[config.mk]
export PLATFORM = asap7
export DESIGN_NAME = minrv32_regfile
export DESIGN_NICKNAME = d
export VERILOG_FILES = /design/src/rtl/minrv32_regfile.sv
export SDC_FILE = /design/constraint.sdc
export NUM_CORES = 1
export LEC_CHECK = 0
export BUFFER_PORTS_ARGS = -buffer_cell BUFx2_ASAP7_75t_R
export CELL_PAD_IN_SITES_DETAIL_PLACEMENT = 2
export CELL_PAD_IN_SITES_GLOBAL_PLACEMENT = 2
export CORE_MARGIN = 1
export CORE_UTILIZATION = 30
export CORNER = BC
export CTS_CLUSTER_SIZE = 24
export DETAILED_ROUTE_END_ITERATION = 10
export PLACE_DENSITY_LB_ADDON = 0.1
export SYNTH_ARGS = -nofsm -noshare
export SYNTH_HDL_FRONTEND = slang
export SYNTH_SLANG_ARGS = --single-unit
export TNS_END_PERCENT = 10
[constraint.sdc]
# times in ps, capacitances in fF
create_clock -name clk -period 330 [get_ports clk]
set_input_delay 16.5 -clock clk [delete_from_list [all_inputs] [get_ports clk]]
set_output_delay 16.5 -clock clk [all_outputs]
set_load 0.5 [all_outputs]
[src/rtl/minrv32_regfile.sv]
// minrv32_regfile: minrv32 integer register file with hardwired x0 and an RV32E mode with illegal-index detection.
//
// After reset, a scrub sequencer clears every register and loads the stack pointer.
// When MINRV32_REGFILE_BYPASS_EN is defined, a read of the register being written
// in the same cycle returns the new data. Otherwise the read returns the old value.
//
// Ports:
//   clk           core clock
//   resetn        synchronous active-low reset
//   init_busy     high while the scrub runs
//   rd_addr_valid write request
//   rd_addr       write index
//   rd_wdata      write data
//   rs_addr_valid per-port read request
//   rs_addr       read indices; port p uses [5p+4:5p]
//   rs_rdata      registered read data; port p uses [XLEN*p +: XLEN]
//   wr_drop       one-cycle pulse: a write was discarded
//   illegal_idx   one-cycle pulse: an index >= NREGS arrived on a valid port
module minrv32_regfile #(
  parameter int          XLEN      = 32,
  parameter int          NREGS     = 32,
  parameter int          NRPORTS   = 2,
  parameter logic [31:0] STACKADDR = 32'h0001_0000,
  parameter int          SP_INDEX  = 2
) (
  input  logic                    clk,
  input  logic                    resetn,
  output logic                    init_busy,
  input  logic                    rd_addr_valid,
  input  logic [4:0]              rd_addr,
  input  logic [XLEN-1:0]         rd_wdata,
  input  logic [NRPORTS-1:0]      rs_addr_valid,
  input  logic [5*NRPORTS-1:0]    rs_addr,
  output logic [XLEN*NRPORTS-1:0] rs_rdata,
  output logic                    wr_drop,
  output logic                    illegal_idx
);
  localparam int AW = $clog2(NREGS);
  typedef enum logic {SCRUB, READY} state_t;
  state_t state, state_nx;
  logic [AW-1:0] cnt, cnt_nx;
  logic [XLEN-1:0] regs [NREGS];
  logic [XLEN-1:0] rd_val [NRPORTS];
  logic [4:0] idx [NRPORTS];
  logic wr_ok, wr_bad, rd_bad;
  // NREGS is either 16 or 32, so bit 4 alone tells whether an index is in range.
  function automatic logic legal(input logic [4:0] a);
    return NREGS == 32 || !a[4];
  endfunction
  always_comb begin
    state_nx = (state == SCRUB && cnt == AW'(NREGS - 1)) ? READY : state;
    cnt_nx = (state == SCRUB) ? cnt + 1'b1 : cnt;
  end
  always_ff @(posedge clk)
    if (!resetn) begin
      state <= SCRUB;
      cnt <= '0;
    end else begin
      state <= state_nx;
      cnt <= cnt_nx;
    end
  assign init_busy = (state == SCRUB);
  assign wr_ok = state == READY && rd_addr_valid && rd_addr != 5'd0 && legal(rd_addr);
  assign wr_bad = state == READY && rd_addr_valid && !legal(rd_addr);
  always_comb begin
    rd_bad = 1'b0;
    for (int p = 0; p < NRPORTS; p++) begin
      idx[p] = rs_addr[5*p +: 5];
      rd_bad = rd_bad | (rs_addr_valid[p] && !legal(idx[p]));
      rd_val[p] = (state != READY || idx[p] == 5'd0 || !legal(idx[p])) ? '0 : regs[idx[p][AW-1:0]];
`ifdef MINRV32_REGFILE_BYPASS_EN
      rd_val[p] = (wr_ok && rd_addr == idx[p]) ? rd_wdata : rd_val[p];
`endif
    end
    rd_bad = rd_bad && state == READY;
  end
  always_ff @(posedge clk)
    if (resetn && state == SCRUB)
      regs[cnt] <= (cnt == AW'(SP_INDEX)) ? XLEN'(STACKADDR) : '0;
    else if (resetn && wr_ok)
      regs[rd_addr[AW-1:0]] <= rd_wdata;
  always_ff @(posedge clk)
    if (!resetn) begin
      rs_rdata <= '0;
      wr_drop <= 1'b0;
      illegal_idx <= 1'b0;
    end else begin
      wr_drop <= rd_addr_valid && (state == SCRUB || !legal(rd_addr));
      illegal_idx <= wr_bad || rd_bad;
      for (int p = 0; p < NRPORTS; p++)
        if (rs_addr_valid[p]) rs_rdata[XLEN*p +: XLEN] <= rd_val[p];
    end
endmodule
==> run_summary.xml, run 1 <==
<?xml version="1.0" encoding="UTF-8"?>
<metrics>
  <group name="status">
    <metric name="outcome" unit="">finished clean</metric>
  </group>
  <group name="timing">
    <metric name="fmax" unit="MHz">3060</metric>
    <metric name="timing.clock.skew" unit="ps">12.0</metric>
    <metric name="timing.final.setup_violations" unit="">0</metric>
    <metric name="finalCriticalPeriod" unit="ps">326</metric>
    <metric name="max_slew.worst_pin.slew" unit="ps">251</metric>
    <metric name="number_of_slew_limit_violations_in_the_final_report" unit="">0</metric>
    <metric name="final.setup.tns" unit="ps">0</metric>
    <metric name="hold_violations" unit="">0</metric>
    <metric name="rsz0062_at_grt" unit="">no</metric>
    <metric name="fin_crit_sh" unit="%">98.9</metric>
    <metric name="worst_hold_margin" unit="ps">12.4</metric>
    <metric name="timing.slew.headroom" unit="%">21.6</metric>
  </group>
  <group name="power">
    <metric name="ir_drop" unit="uV">8860</metric>
    <metric name="power.static_leakage" unit="nW">677</metric>
    <metric name="ratio_of_total_power_to_cell_area" unit="mW/mm^2">13400</metric>
    <metric name="design_power_total" unit="mW">12.5</metric>
  </group>
  <group name="job">
    <metric name="max_cap_violations" unit="">0</metric>
  </group>
  <group name="cells_and_area">
    <metric name="most-common-layout-cells" unit="">NAND2x1_ASAP7_75t_R (1363), DFFHQNx1_ASAP7_75t_R (1095), OA211x2_ASAP7_75t_R (896)</metric>
    <metric name="diodes" unit="">0</metric>
    <metric name="area_growth" unit="%">6.65</metric>
    <metric name="filler_cell_count" unit="">16100</metric>
    <metric name="most_common_cell_after_layout_fill_and_taps_aside" unit="">NAND2x1_ASAP7_75t_R</metric>
    <metric name="multi_input_gate_area_in_the_final_layout" unit="sq um">476</metric>
    <metric name="layout-drive-gt1-share" unit="%">35.4</metric>
    <metric name="fin_nets" unit="">7311</metric>
    <metric name="seqCellArea" unit="sq um">319</metric>
  </group>
  <group name="synth">
    <metric name="yosysUniqueCellTypes" unit="">40</metric>
    <metric name="synth.net_count" unit="">7290</metric>
    <metric name="synthCells" unit="">7238</metric>
    <metric name="synth.top_cells.by_area" unit="">DFFHQNx1_ASAP7_75t_R (36%), NAND2x1_ASAP7_75t_R (14%), OA211x2_ASAP7_75t_R (12%)</metric>
    <metric name="synth_area_per_inst" unit="sq um">0.122</metric>
    <metric name="dominant_cell_type_by_area_after_synthesis" unit="">DFFHQNx1_ASAP7_75t_R</metric>
    <metric name="synth_area" unit="sq um">880</metric>
    <metric name="synth_top_area_share" unit="%">36.3</metric>
    <metric name="postSynthRegisterBits" unit="">1095</metric>
    <metric name="seq_area_frac_synth" unit="%">36.3</metric>
    <metric name="ys.warnings.count" unit="">1</metric>
  </group>
  <group name="floorplan">
    <metric name="floorplan.initialDensity" unit="%">30.1</metric>
    <metric name="floorplan.die_area" unit="sq mm">0.00315</metric>
    <metric name="fp.dieH" unit="um">56.2</metric>
    <metric name="top_level_ports" unit="">119</metric>
    <metric name="core.rowCount" unit="">200</metric>
    <metric name="floorplan.die.width" unit="um">56.2</metric>
    <metric name="core-area" unit="sq mm">0.00292</metric>
  </group>
  <group name="global_routing">
    <metric name="gr-max-usage-layer" unit="">M2</metric>
    <metric name="globalRoute.totalOverflow" unit="">0</metric>
    <metric name="largest_net_degree_at_the_start_of_global_routing" unit="">80</metric>
    <metric name="global_route_wire_length_before_repair" unit="mm">49.9</metric>
    <metric name="gr-usage-all-layers" unit="%">13.8</metric>
    <metric name="first_global_vias" unit="">62500</metric>
    <metric name="groute.layer.m4.usage" unit="%">2.59</metric>
    <metric name="groute.layer.m2.usage" unit="%">33.2</metric>
    <metric name="globalRoutem3Util" unit="%">29.1</metric>
  </group>
  <group name="clock_tree">
    <metric name="cts_htree_levels" unit="">3</metric>
    <metric name="insertion_delay" unit="ps">89</metric>
    <metric name="cts_made_buffers" unit="">69</metric>
    <metric name="cts.sinks" unit="">1095</metric>
    <metric name="cts.repair.resized" unit="">0</metric>
    <metric name="clock_tree_from_tritoncts" unit="">done</metric>
    <metric name="clock_tree.root_cell" unit="">BUFx16f_ASAP7_75t_R</metric>
    <metric name="clk_pin_slew_worst_paths" unit="ps">13</metric>
    <metric name="clock_tree.buffer_depth" unit="">3</metric>
  </group>
  <group name="routing">
    <metric name="post-route-drc-count" unit="">0</metric>
    <metric name="route.final.wire_length" unit="mm">38.1</metric>
    <metric name="vias_per_cell" unit="">9.35</metric>
    <metric name="drt_first_pass_iters" unit="">5</metric>
    <metric name="drt.antenna.violating_nets" unit="">0</metric>
    <metric name="first_iter_violations" unit="">1766</metric>
    <metric name="routed_wire_length_per_instance" unit="um">4.81</metric>
    <metric name="vias" unit="">73900</metric>
  </group>
  <group name="critical_path">
    <metric name="timing.setup.critical_path_class" unit="">reg -&gt; reg</metric>
    <metric name="timing.critical_path.max_delay_family" unit="">simple AND/OR/NAND/NOR gates</metric>
    <metric name="critPathMaxFanout" unit="">35</metric>
    <metric name="timing.critical_path.from_type" unit="">flip-flop</metric>
    <metric name="timing.critical_path.to_type" unit="">flip-flop</metric>
    <metric name="critical_path_slowest_stage_cell" unit="">AND2x2_ASAP7_75t_R</metric>
    <metric name="timing.critical_path.slowest_cell_delay" unit="ps">48</metric>
    <metric name="worstPathBufferInverterCount" unit="">3</metric>
    <metric name="cp.arrival" unit="ps">399</metric>
    <metric name="critical_path.cell_chain" unit="">INVx3 -&gt; AND4x2 -&gt; BUFx6f -&gt; BUFx3 -&gt; AND2x2 -&gt; AND3x1 -&gt; AO21x1</metric>
    <metric name="worstPathRequired" unit="ps">403</metric>
  </group>
  <group name="worst_hold_path">
    <metric name="tightest_hold_check_type" unit="">in -&gt; reg</metric>
  </group>
  <group name="place">
    <metric name="io_buffer_count" unit="">117</metric>
    <metric name="gp_congestion" unit="">0.585</metric>
    <metric name="place_hpwl" unit="mm">25.2</metric>
  </group>
</metrics>
state kept, by name, summed over array words and instances (netlist names):
name	count
cnt	5
regs	1024
rs_rdata	64
state	1
wr_drop	1
final timing paths:
kind / from / end / slack (ps) / cells past startpoint
max reg2reg: state / regs[8][25] / 4 / 7
min: rd_wdata[25] / regs[3][25] / 12 / 4
max: state / regs[8][25] / 4 / 7
min reg2reg: regs[0][2] / regs[0][2] / 38 / 1
per-layer routing:
layer  share of wire (%)  wire (um)
M7                     0          0
M3                    49      18700
M6                     0          0
M5                   2.2        846
M4                   6.9       2610
M2                    42      15900
cells in the mapped netlist, drive strengths merged:
master and instances:
AOI21 59, AND2 171, AO221 19, OAI21 21
OA22 1, OA211 896, OR5 63, OA222 1
NOR3 2, AO21 624, NOR2 408, AO211 10
OA21 556, DFFHQN 1095, AO22 38, BUF 715
OA31 1, AND4 3, OR2 57, AND5 2
OR4 103, OAI22 3, INV 599, OA33 83
OR3 52, XNOR2 2, TIELO 1, AOI211 17
AO32 61, NAND2 1368, AND3 207
power breakdown:
part	total, mW	internal [mW]	leakage (nW)	switching, mW
registers	5.58	5.33	162	0.249
logic	1.72	0.853	478	0.862
clock network	5.24	3.22	37.0	2.03
total	12.5	9.40	677	3.14
worst reg2reg max path: cells and delay by family, from the launching register on:
family	cells	stage delay, ps
flip-flops	1	46
buffers and inverters	3	86
AO/OA/AOI/OAI	1	12
AND/OR/NAND/NOR	3	170
layout make-up:
type	count	share of cell area (%)
inverter	599	2.81
clock buffer	102	3.79
clock inverter	13	0.117
multi-input combinational	4828	50.7
tie	1	0.00466
tap	602	1.87
sequential	1095	34.0
timing repair buffer	665	6.68
stage by stage:
stage	std cells	setup slack (ps)	util [%]	instance area, sq um
floorplan	7238	76.8	-	880
global placement	7638	20.6	30.5	891
detailed placement	7638	19.3	30.5	891
CTS	7905	24.4	32.1	939
global route	7905	4.67	32.1	939
finish	7905	3.64	32.1	939
logic make-up (layout without fill, tap and decap cells):
kind of cell / count (synthesis) / in the layout / synth area share (%)
other cells: 1 / 1 / 0.00497
simple gates: 2436 / 2436 / 24.6
compound gates: 2390 / 2390 / 29.4
xor+xnor: 2 / 2 / 0.0364
buf+inv: 1314 / 1379 / 9.68
flops: 1095 / 1095 / 36.3
timing repair:
item	4_1_cts	5_1_grt
setup buffers	0	0
hold buffers	152	0
endpoints found under the hold margin	987	0
No activity file was read; power rests on OpenSTA's default activity.
==> run 2, diff against run 1 <==
- clock period: 330 -> 280 ps (I/O delays scaled with it)
==> run_summary.xml, run 2 (synthesis gave the netlist of run 1 again) <==
<?xml version="1.0" encoding="UTF-8"?>
<metrics>
  <group name="power">
    <metric name="power.switching_fraction" unit="%">24.9</metric>
    <metric name="power.static_leakage" unit="nW">722</metric>
    <metric name="intPower" unit="mW">11.3</metric>
    <metric name="share_clk_of_total_power" unit="%">42.6</metric>
    <metric name="ir_drop" unit="uV">10300</metric>
    <metric name="design_power_total" unit="mW">15.0</metric>
    <metric name="power_frac_seq" unit="%">43.7</metric>
    <metric name="netSwitchingPower" unit="mW">3.75</metric>
    <metric name="ratio_of_total_power_to_cell_area" unit="mW/mm^2">15500</metric>
    <metric name="power.combinational.fraction" unit="%">13.7</metric>
  </group>
  <group name="routing">
    <metric name="route.final.wire_length" unit="mm">38.0</metric>
    <metric name="vias_per_cell" unit="">9.11</metric>
    <metric name="drt.antenna.violating_nets" unit="">0</metric>
    <metric name="routed_wire_length_per_instance" unit="um">4.67</metric>
    <metric name="post-route-drc-count" unit="">0</metric>
    <metric name="first_iter_violations" unit="">1735</metric>
    <metric name="vias" unit="">74000</metric>
    <metric name="drt_first_pass_iters" unit="">5</metric>
  </group>
  <group name="critical_path">
    <metric name="critPathMaxFanout" unit="">24</metric>
    <metric name="cp.arrival" unit="ps">352</metric>
    <metric name="r2r_setup_slack" unit="ps">-2</metric>
    <metric name="timing.setup.critical_path_class" unit="">reg -&gt; reg</metric>
    <metric name="reg2reg_depth" unit="">7</metric>
    <metric name="timing.critical_path.to_type" unit="">flip-flop</metric>
    <metric name="timing.critical_path.from_type" unit="">flip-flop</metric>
    <metric name="worstPathRequired" unit="ps">351</metric>
    <metric name="worstReg2RegEnd" unit="">regs[14][31]</metric>
    <metric name="r2r-start" unit="">state</metric>
  </group>
  <group name="place">
    <metric name="io_buffer_count" unit="">117</metric>
    <metric name="place_hpwl" unit="mm">26.4</metric>
    <metric name="gp_congestion" unit="">0.582</metric>
    <metric name="numPlacedInstances" unit="">7839</metric>
    <metric name="place_ws" unit="ps">-3.66</metric>
  </group>
  <group name="status">
    <metric name="violations" unit="">setup timing</metric>
    <metric name="outcome" unit="">finished with violations</metric>
  </group>
  <group name="cells_and_area">
    <metric name="max_flop_register" unit="">regs</metric>
    <metric name="filler_cell_count" unit="">16200</metric>
    <metric name="final_core_utilization" unit="%">33.1</metric>
    <metric name="largest_registers" unit="">regs x1024, rs_rdata x64, cnt x5</metric>
    <metric name="most-common-layout-cells" unit="">NAND2x1_ASAP7_75t_R (1363), DFFHQNx1_ASAP7_75t_R (1095), OA211x2_ASAP7_75t_R (896)</metric>
    <metric name="number_of_flip_flops_under_the_largest_register_name" unit="">1024</metric>
    <metric name="diodes" unit="">0</metric>
    <metric name="fin_nets" unit="">7524</metric>
    <metric name="layout-drive-gt1-share" unit="%">37.3</metric>
    <metric name="cell_count_final_fillers_out" unit="">8124</metric>
    <metric name="most_common_cell_after_layout_fill_and_taps_aside" unit="">NAND2x1_ASAP7_75t_R</metric>
    <metric name="area_growth" unit="%">9.96</metric>
  </group>
  <group name="floorplan">
    <metric name="core-area" unit="sq mm">0.00292</metric>
    <metric name="top_level_ports" unit="">119</metric>
    <metric name="core.rowCount" unit="">200</metric>
    <metric name="fp.dieH" unit="um">56.2</metric>
    <metric name="floorplan.die_area" unit="sq mm">0.00315</metric>
    <metric name="floorplan.initialDensity" unit="%">30.1</metric>
    <metric name="floorplan.die.width" unit="um">56.2</metric>
  </group>
  <group name="clock_tree">
    <metric name="cts.sinks" unit="">1095</metric>
    <metric name="clock_tree_from_tritoncts" unit="">done</metric>
    <metric name="cts_made_buffers" unit="">70</metric>
    <metric name="cts_htree_levels" unit="">3</metric>
    <metric name="clock_tree.root_cell" unit="">BUFx16f_ASAP7_75t_R</metric>
    <metric name="insertion_delay" unit="ps">88</metric>
    <metric name="clk_pin_slew_worst_paths" unit="ps">14</metric>
    <metric name="clock_tree.buffer_depth" unit="">3</metric>
  </group>
  <group name="timing">
    <metric name="hold_violations" unit="">0</metric>
    <metric name="timing.final.setup_violations" unit="">1</metric>
    <metric name="fmax" unit="MHz">3550</metric>
    <metric name="final.setup.worst_slack" unit="ps">-1.51</metric>
    <metric name="fin_crit_sh" unit="%">101</metric>
    <metric name="finalCriticalPeriod" unit="ps">282</metric>
    <metric name="timing.slew.headroom" unit="%">41.2</metric>
    <metric name="rsz0062_at_grt" unit="">yes</metric>
    <metric name="timing.clock.skew" unit="ps">12.1</metric>
    <metric name="number_of_slew_limit_violations_in_the_final_report" unit="">0</metric>
    <metric name="max_slew.worst_pin.slew" unit="ps">188</metric>
  </group>
  <group name="worst_hold_path">
    <metric name="hold-path-endpoint" unit="">regs[15][24]</metric>
    <metric name="hold_start" unit="">rd_wdata[24]</metric>
    <metric name="tightest_hold_check_type" unit="">in -&gt; reg</metric>
    <metric name="timing.hold.worst_path_depth" unit="">5</metric>
  </group>
  <group name="global_routing">
    <metric name="gr-usage-all-layers" unit="%">13.9</metric>
    <metric name="first_global_vias" unit="">63600</metric>
    <metric name="global_route_wire_length_before_repair" unit="mm">50.1</metric>
    <metric name="largest_net_degree_at_the_start_of_global_routing" unit="">68</metric>
    <metric name="globalRoute.totalOverflow" unit="">0</metric>
  </group>
  <group name="job">
    <metric name="max_cap_violations" unit="">0</metric>
  </group>
</metrics>
## run 2: changes by cell type in the layout (fill, tap and decap cells not counted), moves of 2 or more
cell                before  now
INVx8_ASAP7_75t_R        1    3
BUFx4f_ASAP7_75t_R      10   14
BUFx3_ASAP7_75t_R      258  336
BUFx6f_ASAP7_75t_R     138  258
BUFx2_ASAP7_75t_R      278  285
INVx3_ASAP7_75t_R       13    8
BUFx12_ASAP7_75t_R       5   13
BUFx24_ASAP7_75t_R      73   76
## run 2: final cells by class
type / instances / area, sq um / share of cell area [%]
multi-input combinational: 4828 / 476 / 49.2
sequential: 1095 / 319 / 33.0
timing repair buffer: 877 / 89.7 / 9.27
clock buffer: 111 / 37.2 / 3.85
inverter: 599 / 26.4 / 2.72
tap: 602 / 17.6 / 1.81
clock inverter: 11 / 1.39 / 0.143
tie: 1 / 0.0437 / 0.00452
## run 2: worst max-delay path by stage
stage	depth (start not counted)	slack (ps)	to	from
3_5_place_dp	9	-4	regs[27][6]	rd_addr[4]
2_1_floorplan	10	27	regs[5][13]	state
5_1_grt	7	-5	regs[14][31]	state
6_report	7	-2	regs[14][31]	state
4_1_cts	10	7	regs[24][12]	state
3_3_place_gp	8	-3	rs_rdata[27]	rs_addr[1]
## run 2: layer usage
metal,vias to the layer above,wire (um),GRT usage [%]
M1,25400,-,-
M2,44600,15600,32.6
M3,3660,18900,29.5
M4,363,2700,2.94
M5,2,773,2.00
M6,0,2,0
M7,-,0,0
## run 2: worst max-delay path, cell delays in order (launching register included)
cell,delay (ps)
DFFHQNx1_ASAP7_75t_R,48
BUFx3_ASAP7_75t_R,25
OR4x2_ASAP7_75t_R,38
OA21x2_ASAP7_75t_R,26
OR4x2_ASAP7_75t_R,42
BUFx24_ASAP7_75t_R,29
NAND2x1_ASAP7_75t_R,17
OA21x2_ASAP7_75t_R,17
## run 2: power by group through the flow
stage	sequential (mW)	clock, mW	combinational (mW)
floorplan	6.73	0	1.56
global placement	6.76	0	1.99
detailed placement	6.76	0	2.00
CTS	6.57	6.46	2.04
global route	6.57	6.64	2.12
finish	6.56	6.41	2.06
## run 2: stage by stage
step	hold slack [ps]	cell area [sq um]	TNS, ps
global route	6.60	968	-14.8
floorplan	14.0	880	0
finish	9.00	968	-1.51
global placement	34.6	917	-7.99
detailed placement	34.6	917	-24.8
CTS	0.000291	967	0
## run 2: timing repair
action | 4_1_cts | 5_1_grt
endpoints found under the setup margin | 0 | 54
gates resized for setup | 0 | 8
hold buffers | 160 | 0
endpoints found under the hold margin | 1022 | 0
setup buffers | 0 | 3
